==> config.mk <==
export PLATFORM = ihp-sg13g2
export DESIGN_NAME = opex_receiver
export DESIGN_NICKNAME = d
export VERILOG_FILES = /design/src/rtl/p_hardisc.sv /design/src/rtl/operand_fwd_mux.sv /design/src/rtl/opex_receiver.sv
export SDC_FILE = /design/constraint.sdc
export NUM_CORES = 1
export LEC_CHECK = 0
export ABC_AREA = 1
export BUFFER_PORTS_ARGS = -buffer_cell sg13g2_buf_2
export CAP_MARGIN = 15
export CORE_ASPECT_RATIO = 1.75
export CORE_UTILIZATION = 50
export CTS_BUF_LIST = sg13g2_buf_16
export DETAILED_ROUTE_END_ITERATION = 7
export PLACE_DENSITY = 0.78
export SLEW_MARGIN = 10
export SYNTH_ARGS = -nofsm -noshare
export SYNTH_HDL_FRONTEND = slang
export SYNTH_HIERARCHICAL = 1
export SYNTH_SLANG_ARGS = --single-unit
export TNS_END_PERCENT = 20
==> constraint.sdc <==
create_clock -name s_clk_i -period 2.3 [get_ports s_clk_i]
set_input_delay 0.115 -clock s_clk_i [delete_from_list [all_inputs] [get_ports s_clk_i]]
set_output_delay 0.115 -clock s_clk_i [all_outputs]
set_load 0.01 [all_outputs]
==> src/rtl/p_hardisc.sv <==
// Shared pipeline types and constants for the OP/EX boundary: control
// indicator, register-file address, forwarding bit positions and EX-stage FSM.
package p_hardisc;

  typedef logic [6:0] ictrl;
  typedef logic [4:0] rf_add;

  localparam ictrl ICTRL_NONE     = 7'h00;
  localparam ictrl ICTRL_UNIT_ALU = 7'h01;
  localparam ictrl ICTRL_UNIT_BRU = 7'h02;
  localparam ictrl ICTRL_UNIT_LSU = 7'h04;
  localparam ictrl ICTRL_UNIT_MDU = 7'h08;
  localparam ictrl ICTRL_UNIT_CSR = 7'h10;
  localparam ictrl ICTRL_RVC      = 7'h20;
  localparam ictrl ICTRL_REG_DEST = 7'h40;

  localparam int unsigned FWD_MA1 = 0;
  localparam int unsigned FWD_MA2 = 1;
  localparam int unsigned FWD_WB1 = 2;
  localparam int unsigned FWD_WB2 = 3;

  typedef enum logic [1:0] {
    EMPTY = 2'd0,
    FRESH = 2'd1,
    HELD  = 2'd2
  } opex_state;

endpackage

==> src/rtl/operand_fwd_mux.sv <==
// 3:1 operand selector; the MA-stage result wins over WB when both are requested.
module operand_fwd_mux (
  input  logic        s_sel_ma_i,
  input  logic        s_sel_wb_i,
  input  logic [31:0] s_reg_i,
  input  logic [31:0] s_ma_i,
  input  logic [31:0] s_wb_i,
  output logic [31:0] s_val_o
);

  always_comb begin
    if (s_sel_ma_i)      s_val_o = s_ma_i;
    else if (s_sel_wb_i) s_val_o = s_wb_i;
    else                 s_val_o = s_reg_i;
  end

endmodule

==> src/rtl/opex_receiver.sv <==
// OP->EX pipeline register with late operand forwarding; a stalled instruction
// captures its resolved operands once so it no longer depends on MA/WB results.
module opex_receiver
  import p_hardisc::*;
(
  input  logic        s_clk_i,
  input  logic        s_rst_i,
  input  logic [31:0] s_operand1_i,
  input  logic [31:0] s_operand2_i,
  input  logic [3:0]  s_fwd_i,
  input  logic        s_bubble_i,
  input  ictrl        s_idop_ictrl_i,
  input  rf_add       s_idop_rd_i,
  input  logic [31:0] s_exma_val_i,
  input  logic [31:0] s_mawb_val_i,
  input  logic        s_stall_i,
  input  logic        s_flush_i,
  output logic [31:0] s_op1_o,
  output logic [31:0] s_op2_o,
  output ictrl        s_opex_ictrl_o,
  output rf_add       s_opex_rd_o,
  output logic [3:0]  s_opex_fwd_o,
  output logic        s_held_o
);

  opex_state   r_state;
  logic [31:0] r_op1;
  logic [31:0] r_op2;
  logic [3:0]  r_fwd;
  ictrl        r_ictrl;
  rf_add       r_rd;
  logic [31:0] w_op1;
  logic [31:0] w_op2;

  operand_fwd_mux u_fwd_op1 (
    .s_sel_ma_i (r_fwd[FWD_MA1]),
    .s_sel_wb_i (r_fwd[FWD_WB1]),
    .s_reg_i    (r_op1),
    .s_ma_i     (s_exma_val_i),
    .s_wb_i     (s_mawb_val_i),
    .s_val_o    (w_op1)
  );

  operand_fwd_mux u_fwd_op2 (
    .s_sel_ma_i (r_fwd[FWD_MA2]),
    .s_sel_wb_i (r_fwd[FWD_WB2]),
    .s_reg_i    (r_op2),
    .s_ma_i     (s_exma_val_i),
    .s_wb_i     (s_mawb_val_i),
    .s_val_o    (w_op2)
  );

  always_ff @(posedge s_clk_i or posedge s_rst_i) begin
    if (s_rst_i) begin
      r_state <= EMPTY;
      r_op1   <= '0;
      r_op2   <= '0;
      r_fwd   <= '0;
      r_ictrl <= ICTRL_NONE;
      r_rd    <= '0;
    end else if (s_flush_i) begin
      r_state <= EMPTY;
      r_fwd   <= '0;
      r_ictrl <= ICTRL_NONE;
    end else if (s_stall_i) begin
      // Freeze the forwarded values now; later MA/WB changes must not leak in.
      if (r_state != EMPTY) begin
        r_op1   <= w_op1;
        r_op2   <= w_op2;
        r_fwd   <= '0;
        r_state <= HELD;
      end
    end else begin
      r_op1 <= s_operand1_i;
      r_op2 <= s_operand2_i;
      r_rd  <= s_idop_rd_i;
      if (s_bubble_i || (s_idop_ictrl_i == ICTRL_NONE)) begin
        r_ictrl <= ICTRL_NONE;
        r_fwd   <= '0;
        r_state <= EMPTY;
      end else begin
        r_ictrl <= s_idop_ictrl_i;
        r_fwd   <= s_fwd_i;
        r_state <= FRESH;
      end
    end
  end

  assign s_op1_o        = w_op1;
  assign s_op2_o        = w_op2;
  assign s_opex_ictrl_o = r_ictrl;
  assign s_opex_rd_o    = r_rd;
  assign s_opex_fwd_o   = r_fwd;
  assign s_held_o       = (r_state == HELD);

endmodule

## After elaboration in Yosys (flattened, before gate mapping)

Cells that the tools add are included.

| storage, ports and cells | value |
|---|---|
| output and inout bits | 81 |
| register bits | 82 |
| bits of input ports | 149 |

| cells by class | value |
|---|---|
| reduce and logical (&&, ||, !) cells | 5 |
| multiplexer cells | 19 |
| eq/ne operators | 4 |
| bitwise gates (word level) | 2 |

Operators with widths:

| operator | number |
|---|---|
| $mux W32 | 8 |
| $mux W7 | 3 |
| $mux W4 | 4 |
| $logic_not A7 Y1 | 1 |
| $mux W2 | 3 |
| $ne A2 B1 Y1 const B | 2 |
| $reduce_and A2 Y1 | 2 |
| $ne A3 B1 Y1 const B | 1 |
| $eq A2 B2 Y1 const B | 1 |
| $not A1 Y1 | 2 |
| $reduce_bool A2 Y1 | 1 |
| $logic_or A1 B1 Y1 | 1 |
| $mux W1 | 1 |

## Depth between registers and ports, before layout

Gate-level depths: netlist (run 1).

| depth | value |
|---|---|
| depth after elaboration | 5 |
| depth in mapped cells | 8 |
| depth with buffers taken out | 6 |

## Modules after synthesis

The synthesis (run 1) kept the hierarchy.

Modules (own cells, without submodules):

| module | area an instance (µm²) | instances | cells each | seq. area each (µm²) |
|---|---|---|---|---|
| opex_receiver | 6,952.8 | 1 | 425 | 4,017.1 |
| operand_fwd_mux | 2,336.9 | 2 | 208 | 0.0 |

## Worst setup path before layout (run 1)

OpenSTA, ideal clock, no wires.

| timing | value |
|---|---|
| path type | register -> register |
| start point | register r_fwd[2] (netlist: s_opex_fwd_o[2]) |
| end point | register r_op1[20] |
| arrival time | 775 ps |
| stages on the path, launching flop included | 9 |
| clock period less this slack | 898 ps |
| buffers on the path | 2 |
| setup slack | 1,402 ps |
| cell sequence | dfrbpq_1 -> buf_16 -> inv_16 -> buf_16 -> nand2_2 -> nor2b_2 -> nor2b_2 -> o21ai_1 -> o21ai_1 |

| on the way | value |
|---|---|
| longest elaborated chain between the ends | 4 |

RTL lines:

| item | line | text |
|---|---|---|
| start, declared | opex_receiver.sv:29 | `logic [3:0] r_fwd;` |
| start signal, assigned | opex_receiver.sv:83 | `r_fwd <= s_fwd_i;` |
| $mux W32 | operand_fwd_mux.sv:13 | `else if (s_sel_wb_i) s_val_o = s_wb_i;` |
| $mux W32 | operand_fwd_mux.sv:12 | `if (s_sel_ma_i) s_val_o = s_ma_i;` |
| named net s_op1_o[20] | opex_receiver.sv:18 | `output logic [31:0] s_op1_o,` |
| $mux W32 | opex_receiver.sv:67 | `if (r_state != EMPTY) begin` |
| $mux W32 | opex_receiver.sv:65 | `end else if (s_stall_i) begin` |
| end signal, assigned | opex_receiver.sv:68 | `r_op1 <= w_op1;` |
| end signal, assigned | opex_receiver.sv:74 | `r_op1 <= s_operand1_i;` |
| end, declared | opex_receiver.sv:27 | `logic [31:0] r_op1;` |

The timed path passes the listed nets, and every way through them passes these cells. The select of a mux whose other input is x is not followed.
A chain may end at the register's enable or synchronous reset.

## Worst setup path in the final report (run 1)

| timing | value |
|---|---|
| start point | register r_fwd[3] (netlist: s_opex_fwd_o[3]) |
| end point | output s_op2_o[30] |

| on the way | value |
|---|---|
| longest elaborated chain between the ends | 2 |

RTL lines:

| item | line | text |
|---|---|---|
| $mux W32 | operand_fwd_mux.sv:13 |  |
| $mux W32 | operand_fwd_mux.sv:12 |  |
| end, declared | opex_receiver.sv:19 | `output logic [31:0] s_op2_o,` |

Every way passes these cells.

==> metrics.yaml, run 1 <==
path_clk_slew_ns: 0.03
holdCritPathClass: "in -> reg"
swShare_pct: 22.8
place_congestion: 0.578
cts-root-buf: "buf_16"
die-height_um: 237
n_tap_cell: 0
power_density_nw_per_um2: 352
finalSetupViolations: 0
critPathRequiredTime_ns: 2.18
syn_inst: 841
criticalPathCategory: "reg -> out"
fin_crit_ns: 1.57
finalHoldViolations: 0
switchingPower_uw: 1140
r2r_slack_ns: 0.87
setup_tns_ns: 0
cp-end-kind: "output port"
postCtsSetupRepairBufs: 0
htreeDepth: 4
seq_power_share_pct: 45.9
cts.sinks: 82
yosys_warnings: 5
cp-start-kind: "flip-flop"
die_w_um: 150
min_from: "s_fwd_i[0]"
first_pass_iters: 5
startpoint: "s_opex_fwd_o[3]"
drv_cap: 0
violations: "max-fanout violations"
rows: 52
io_buffer_count: 229
ys_seq_area_share_pct: 34.6
p_int_uw: 3860
clk_latency_ns: 0.22
cp_slowest_cell: "dfrbpq_1"
drv_fanout: 1
crit_chain: "inv_16 -> buf_1 -> buf_1 -> nand2_1 -> nor2b_1 -> nor2b_1 -> buf_2"
ctsLongestPathBuffers: 2
grt_pass1_vias: 6160
syn_area_per_cell_sq_um: 13.8
ant_nets: 0
dieArea_sq_um: 35600
grtUsageTotal_pct: 10.3
combPwrFrac_pct: 22.3
cts_tree: "done"
synth_seq_cells: 82
critPathMaxStageDelay_ns: 0.31
grt_antenna_before_repair: 0
path_buf_inv: 4
p_leak_uw: 0.611
layout-drive-gt1-share_pct: 38.4
diodes: 0
io_pins: 230
yosysUniqueCellTypes: 21
initial_core_util_pct: 51.6
critPathMaxFanout: 8
status: "complete, but fails checks"
wl_per_cell_um: 24.4
ctsHoldBuffers: 0
r2r_start: "s_opex_fwd_o[3]"
maxSlewViolCount: 0
hpwlAfterDp_mm: 22.7
syn_nets: 990
max_freq_ghz: 0.636
arrival_ns: 1.46
clockPowerShare_pct: 31.8
synthToLayoutAreaGrowth_pct: 22.1
num-nets-final: 1272
cts-buffers-inserted: 17
synth_area_sq_um: 11600
viasPerCell: 5.40
worst_pin_slew_ns: 0.309
grt_pass1_wl_mm: 41.2
core_area_sq_um: 22500
routed_wl_mm: 27.7
drt-initial-drc-count: 326
critPathTopFamily: "buffers and inverters"
fill_cells: 1298
finalCritPeriodShare_pct: 68.3
relSlewSlack_pct: 87.7
cts.repair.resized: 0
vias: 6132
rsz0062_at_grt: "false"
skew_ns: 0.00435
drc_errors: 0
whs_ns: 0.0667
grt_max_degree: 17
worst_ir_drop_vdd_uv: 12900
grt_remaining_overflow: 0
[synthesized netlist by cell type, drive strengths merged]
cell | number | area share (%)
o21ai | 134 | 10
inv | 16 | 1.5
dfrbpq | 82 | 35
nand2 | 281 | 19
nand3b | 1 | 0.11
nor2 | 9 | 0.59
nand2b | 128 | 10
nor2b | 129 | 14
mux2 | 5 | 0.78
buf | 56 | 8.7
[sequential cells by signal, indices dropped and copies added, names as in the netlist]
signal and cells:
r_op1 32, r_op2 32, r_state 2, s_opex_fwd_o 4
s_opex_ictrl_o 7, s_opex_rd_o 5
[cells in the final DEF (no fill, tap or decap), types with 5 or more instances in the layout]
cell	Yosys	final
buf_2	16	230
nand2_1	220	220
o21ai_1	134	134
nand2b_1	128	128
nor2b_2	121	121
buf_1	12	89
dfrbpq_1	82	82
nand2_2	61	61
inv_1	10	24
buf_16	8	17
nor2_1	8	8
nor2b_1	8	8
mux2_1	5	5
[path summary, 6_finish.rpt]
kind / endpoint / depth (start not counted)
worst max register to register: r_op2[30] / 8
max in group asynchronous: s_opex_ictrl_o[5] / 5
min in group asynchronous: r_op2[3] / 2
worst min-delay path: s_opex_fwd_o[0] / 3
worst max-delay path: s_op2_o[30] / 7
worst min register to register: r_op2[30] / 2
[stage by stage]
step           setup WS [ns]  cells  instance area [sq um]  total power (uW)  utilization, %
3_3_place_gp           0.912   1104                  13300              3400            59.2
5_1_grt                0.582   1135                  14200              5200            62.9
6_report               0.728   1135                  14200              5000            62.9
2_1_floorplan          0.556    841                  11600              3040               -
4_1_cts                0.702   1135                  14200              5030            62.9
3_5_place_dp           0.883   1104                  13300              3420            59.2
[layer usage]
layer   track usage (%)  up-vias  wire length (um)
Metal2             26.0     2729             14500
Metal3             16.2      141             12200
Metal5                0        -                 0
Metal1                -     3262                 -
Metal4           0.0757        0               868
[cell families after synthesis]
family                 share of synthesized area, %
buffers and inverters                          10.2
AOI/OAI and AO/OA                              10.5
DFF                                            34.6
muxes                                         0.780
and+or+nand+nor                                44.0
[worst register-to-register path, stage by stage, from the launching register on]
cell	delay (ns)
dfrbpq_1	0.31
inv_16	0.07
buf_1	0.22
buf_1	0.28
nand2_1	0.09
nor2b_1	0.09
nor2b_1	0.09
o21ai_1	0.08
o21ai_1	0.08
[area by class of cell]
type                       instances  area [sq um]  share of cell area, %
sequential                        82          4020                   28.3
multi-input combinational        687          6420                   45.2
clock buffer                      17           771                   5.43
clock inverter                    14          76.2                  0.537
timing repair buffer             319          2730                   19.3
inverter                          16           178                   1.25
[power by group through the flow]
stage | clock network [uW] | logic [uW] | registers (uW)
after floorplan | 0 | 745 | 2290
after global placement | 0 | 1100 | 2310
after detailed placement | 0 | 1110 | 2310
after CTS | 1610 | 1120 | 2300
after global routing | 1670 | 1220 | 2310
final | 1590 | 1110 | 2300
(Power assumes the default switching activity.)
==> run 2, diff against run 1 <==
- ABC_AREA: 1 -> 0
- PLACE_DENSITY: 0.78 -> 0.8
- clock period: 2.3 -> 1.5 ns (I/O delays scaled with it)
==> run 2 against run 1 <==
The flow still finishes with violations (max-fanout violations). Critical path depth fell by 2. Hold slack got worse by 0.028 ns. First-iteration DRC count fell by 16%. Largest cell class unchanged. Die area fell by 11%. Synthesized cell count fell by 50%. Power rose by 69%. Combinational power rose by 97%. Core utilization rose by 1.0 points.
==> metrics.yaml, run 2 <==
r2r_start: "s_opex_fwd_o[2]"
yosysUniqueCellTypes: 19
yosys-top-cells-count: "253 x mux2_1, 82 x dfrbpq_1, 15 x buf_16, 10 x nor2b_1, 9 x buf_2"
worst_pin_slew_ns: 0.278
setup_ws_ns: 0.233
crit_chain: "buf_2 -> buf_1 -> mux2_1 -> mux2_1 -> buf_2"
viasPerCell: 6.13
drv_cap: 0
skew_ns: 0.00548
cts-buffers-inserted: 17
whs_path_depth: 3
cp_slowest_cell: "dfrbpq_1"
syn_nets: 571
synth_seq_cells: 82
rows: 49
r2r_slack_ns: 0.25
finalCritPeriodShare_pct: 84.5
critPathMaxStageDelay_ns: 0.20
die_w_um: 142
num-nets-final: 848
synth_flop_cell: "dfrbpq_1"
place_inst: 680
cp-end-kind: "output port"
grt_remaining_overflow: 0
drv_fanout: 1
finalSetupViolations: 0
dp_slack_ns: 0.280
fin_crit_ns: 1.27
synthToLayoutAreaGrowth_pct: 25.8
power_density_nw_per_um2: 664
n_tap_cell: 0
postCtsSetupRepairBufs: 0
arrival_ns: 1.19
grt_pass1_vias: 4636
io_buffer_count: 229
maxSlewViolCount: 0
dpl_cell_area_sq_um: 11800
syn_inst: 422
ys_seq_area_share_pct: 39.8
layout-drive-gt1-share_pct: 39.2
yosys_warnings: 5
place_congestion: 0.580
grt_max_degree: 17
ant_nets: 0
synth_area_sq_um: 10100
dieArea_sq_um: 31700
synth-xor-area-share_pct: 0
grt_antenna_before_repair: 0
io_pins: 230
rsz0062_at_grt: "false"
critPathTopFamily: "buffers and inverters"
clk_latency_ns: 0.21
fin_area_sq_um: 12700
synth_top_area_share_pct: 45.5
criticalPathCategory: "reg -> out"
layout_common_cells: "253 x mux2_1, 242 x buf_2, 82 x dfrbpq_1"
layout.cells.most_common: "mux2_1"
synth_top_cell_by_area: "mux2_1"
max_freq_ghz: 0.789
routed_wl_mm: 24.1
first_pass_iters: 4
die-height_um: 223
path_buf_inv: 3
syn_area_per_cell_sq_um: 23.9
relSlewSlack_pct: 88.9
p_leak_uw: 0.554
cts.repair.resized: 0
grtUsageTotal_pct: 10.2
violations: "max-fanout violations"
core_area_sq_um: 19800
synthSimpleGateAreaFrac_pct: 2.34
fill_cells: 950
r2r-end: "r_op1[19]"
cts_tree: "done"
hold-path-endpoint: "s_opex_fwd_o[0]"
diodes: 0
final_cell_count_no_fill: 711
finalHoldViolations: 0
ctsHoldBuffers: 0
path_clk_slew_ns: 0.02
wl_per_cell_um: 33.9
ctsLongestPathBuffers: 2
vias: 4361
worst_ir_drop_vdd_uv: 9670
utilization_pct: 64.0
grt_pass1_wl_mm: 35.1
initial_core_util_pct: 50.8
cp-start-kind: "flip-flop"
reg2reg_depth: 6
setup_tns_ns: 0
synth_area_leaders: "mux2_1 46%, dfrbpq_1 40%, buf_16 6.7%"
drc_errors: 0
synthMuxAreaShare_pct: 47.1
status: "complete, but fails checks"
cts.sinks: 82
drt-initial-drc-count: 274
hpwlAfterDp_mm: 19.9
synth.most_common_cell: "mux2_1"
htreeDepth: 4
min_from: "s_fwd_i[0]"
cts-root-buf: "buf_16"
critPathMaxFanout: 8
holdCritPathClass: "in -> reg"
critPathRequiredTime_ns: 1.42
synth_comb_area_leader: "multiplexers"
synth_compound_area_share_pct: 1.35
[run 2: cell count changes after synthesis, moves of 7 or more]
cell	change
mux2_1	+248
buf_2	-7
nand2b_1	-128
buf_1	-11
nand2_2	-61
mux2_2	+8
a22oi_1	+7
o21ai_1	-129
nor2b_2	-121
buf_8	-12
nand2_1	-220
buf_16	+7
[run 2: final cells by class]
cell class	instances	area, sq um	share of cell area (%)
Clock inverter	14	76.2	0.601
Clock buffer	17	771	6.08
Multi-Input combinational cell	300	5120	40.4
Timing Repair Buffer	291	2650	20.9
Inverter	7	39.9	0.315
Sequential cell	82	4020	31.7
[run 2: per-stage QoR]
stage / power [uW] / hold slack [ns]
2_1_floorplan: 5270 / 0.186
3_3_place_gp: 5960 / 0.252
3_5_place_dp: 6030 / 0.256
4_1_cts: 8460 / 0.00800
5_1_grt: 8730 / 0.0102
6_report: 8420 / 0.0388
[run 2: per-layer routing]
metal | wire [um] | global-route usage (%) | vias to the layer above | part of all wire, %
Metal1 | - | - | 2180 | -
Metal2 | 13800 | 27.9 | 2069 | 57
Metal3 | 9580 | 14.2 | 112 | 40
Metal5 | 0 | 0 | - | 0
Metal4 | 731 | 0.274 | 0 | 3.0
[run 2: worst max path at each step]
stage / startpoint / endpoint / slack [ns] / cells past startpoint
5_1_grt: s_opex_fwd_o[2] / s_op1_o[3] / 0.13 / 5
3_3_place_gp: s_opex_fwd_o[2] / r_op1[0] / 0.30 / 6
6_report: s_opex_fwd_o[2] / s_op1_o[3] / 0.23 / 5
2_1_floorplan: s_opex_fwd_o[2] / r_op1[24] / 0.42 / 6
3_5_place_dp: s_opex_fwd_o[2] / r_op1[19] / 0.28 / 6
4_1_cts: s_opex_fwd_o[2] / s_op1_o[3] / 0.22 / 5
[run 2: where the power goes]
part / internal [uW] / switching [uW]
logic: 1330 / 860
registers: 3640 / 188
clock network: 1660 / 733
[run 2: kinds of logic (layout without fill, tap and decap cells)]
logic type,Yosys count,count (layout)
and+or+nand+nor,26,26
muxes,261,261
buffers and inverters,40,329
AOI/OAI and AO/OA,13,13
DFF,82,82
[run 2: worst min-delay path: cells and delay by family]
family                 cells  cell delay [ns]
AOI/OAI and AO/OA          1             0.05
buffers and inverters      2             0.09
==> run 3, diff against run 2 <==
- clock period: 1.5 -> 1.2 ns (I/O delays scaled with it)
==> run 3 against run 2 <==
The run still ends with max-fanout violations unresolved. Non-clock buffer count rose by 5. Global-route usage fell by 0.12 points. Clock skew decreased by 0.0012 ns. Critical path type is now reg -> reg. Largest power group unchanged. Highest routed layer unchanged.
==> metrics.yaml, run 3 (synthesized netlist as in run 2, its figures left out) <==
num-nets-final: 853
cts.sinks: 82
core_area_sq_um: 19800
finalHoldViolations: 0
layout_common_cells: "253 x mux2_1, 251 x buf_2, 82 x dfrbpq_1"
cp-start-kind: "flip-flop"
routed_wl_mm: 23.9
p_leak_uw: 0.546
drc_errors: 0
vias: 4373
status: "complete, but fails checks"
criticalPathCategory: "reg -> reg"
path_clk_slew_ns: 0.02
finalSetupViolations: 0
drv_cap: 0
violations: "max-fanout violations"
fin_crit_ns: 1.14
fill_cells: 947
critPathMaxStageDelay_ns: 0.25
initial_core_util_pct: 50.8
setup_tns_ns: 0
crit_chain: "buf_16 -> buf_8 -> mux2_1 -> mux2_1 -> mux2_1 -> mux2_1"
htreeDepth: 4
ant_nets: 0
ctsHoldBuffers: 0
cts_tree: "done"
cp-end-kind: "flip-flop"
rows: 49
wl_per_cell_um: 33.4
crit_path_frequent_cell: "mux2_1"
r2r_slack_ns: 0.06
worst_pin_slew_ns: 0.279
viasPerCell: 6.11
r2r-end: "r_op1[17]"
n_tap_cell: 0
io_pins: 230
dp_slack_ns: 0.0580
postCtsSetupRepairBufs: 0
arrival_ns: 1.23
die_w_um: 142
hpwlAfterDp_mm: 19.6
grt_remaining_overflow: 0
worst_ir_drop_vdd_uv: 6890
grt_max_degree: 17
reg2reg_depth: 6
layout-drive-gt1-share_pct: 41.8
hold-path-endpoint: "s_opex_rd_o[3]"
cp.depth: 6
cts-buffers-inserted: 17
clk_latency_ns: 0.21
drv_fanout: 1
finalCritPeriodShare_pct: 95.2
grt_pass1_wl_mm: 35.2
critPathMaxFanout: 8
cts-root-buf: "buf_16"
critPathRequiredTime_ns: 1.29
ctsLongestPathBuffers: 2
max_freq_ghz: 0.876
io_buffer_count: 229
grt_pass1_vias: 4810
relSlewSlack_pct: 88.9
grtUsageTotal_pct: 10.1
die-height_um: 223
maxSlewViolCount: 0
setup_ws_ns: 0.0578
critPathTopFamily: "multiplexers"
drt-initial-drc-count: 224
rsz0062_at_grt: "true"
cp_slowest_cell: "dfrbpq_1"
whs_path_depth: 2
cts.repair.resized: 0
power_density_nw_per_um2: 818
holdCritPathClass: "in -> reg"
synthToLayoutAreaGrowth_pct: 28.0
diodes: 0
path_buf_inv: 2
first_pass_iters: 4
place_congestion: 0.589
grt_antenna_before_repair: 0
layout.cells.most_common: "mux2_1"
dieArea_sq_um: 31700
skew_ns: 0.00431
r2r_start: "s_opex_fwd_o[2]"
min_from: "s_idop_rd_i[3]"
## run 3: changes by cell type in the layout (fill, tap and decap cells not counted)
cell	change
buf_1	-15
buf_8	+6
buf_2	+9
buf_4	+4
buf_16	+1
## run 3: through the flow
step                      cells  total power (uW)  util [%]  cell area [sq um]  hold slack [ns]
final                       716             10600      65.1              12900           0.0356
after global routing        716             10900      65.1              12900           0.0103
after CTS                   716             10600      64.9              12900           0.0122
after detailed placement    685              7560      60.7              12000            0.254
after global placement      685              7480      60.7              12000            0.254
after floorplan             422              6590         -              10100            0.171
## run 3: worst max path at each step
stage	to	start
after floorplan	r_op1[24]	s_opex_fwd_o[2]
after global placement	r_op2[8]	s_opex_fwd_o[3]
after detailed placement	r_op1[5]	s_opex_fwd_o[2]
after CTS	s_op1_o[7]	s_opex_fwd_o[2]
after global routing	s_op2_o[17]	s_opex_fwd_o[3]
final	r_op1[17]	s_opex_fwd_o[2]
## run 3: power breakdown
part	switching (uW)	internal [uW]
registers	233	4560
clock network	912	2080
logic	1080	1690
## run 3: worst reg2reg max path: stages (launching register included)
cell and delay, ns:
dfrbpq_1 0.25, buf_16 0.12, buf_8 0.09, mux2_1 0.16
mux2_1 0.13, mux2_1 0.13, mux2_1 0.13
## run 3: area by class of cell
cell class | count | area, sq um | share of cell area, %
clock buffer | 17 | 771 | 5.98
sequential | 82 | 4020 | 31.1
clock inverter | 14 | 76.2 | 0.591
timing repair buffer | 296 | 2870 | 22.3
multi-input combinational | 300 | 5120 | 39.7
inverter | 7 | 39.9 | 0.309
## run 3: routing by layer
metal   routed length (um)  GRT usage, %  vias up
Metal5                   0             0        -
Metal4                 677        0.0577        0
Metal3                9740          14.6       82
Metal2               13500          27.0     2108
Metal1                   -             -     2183
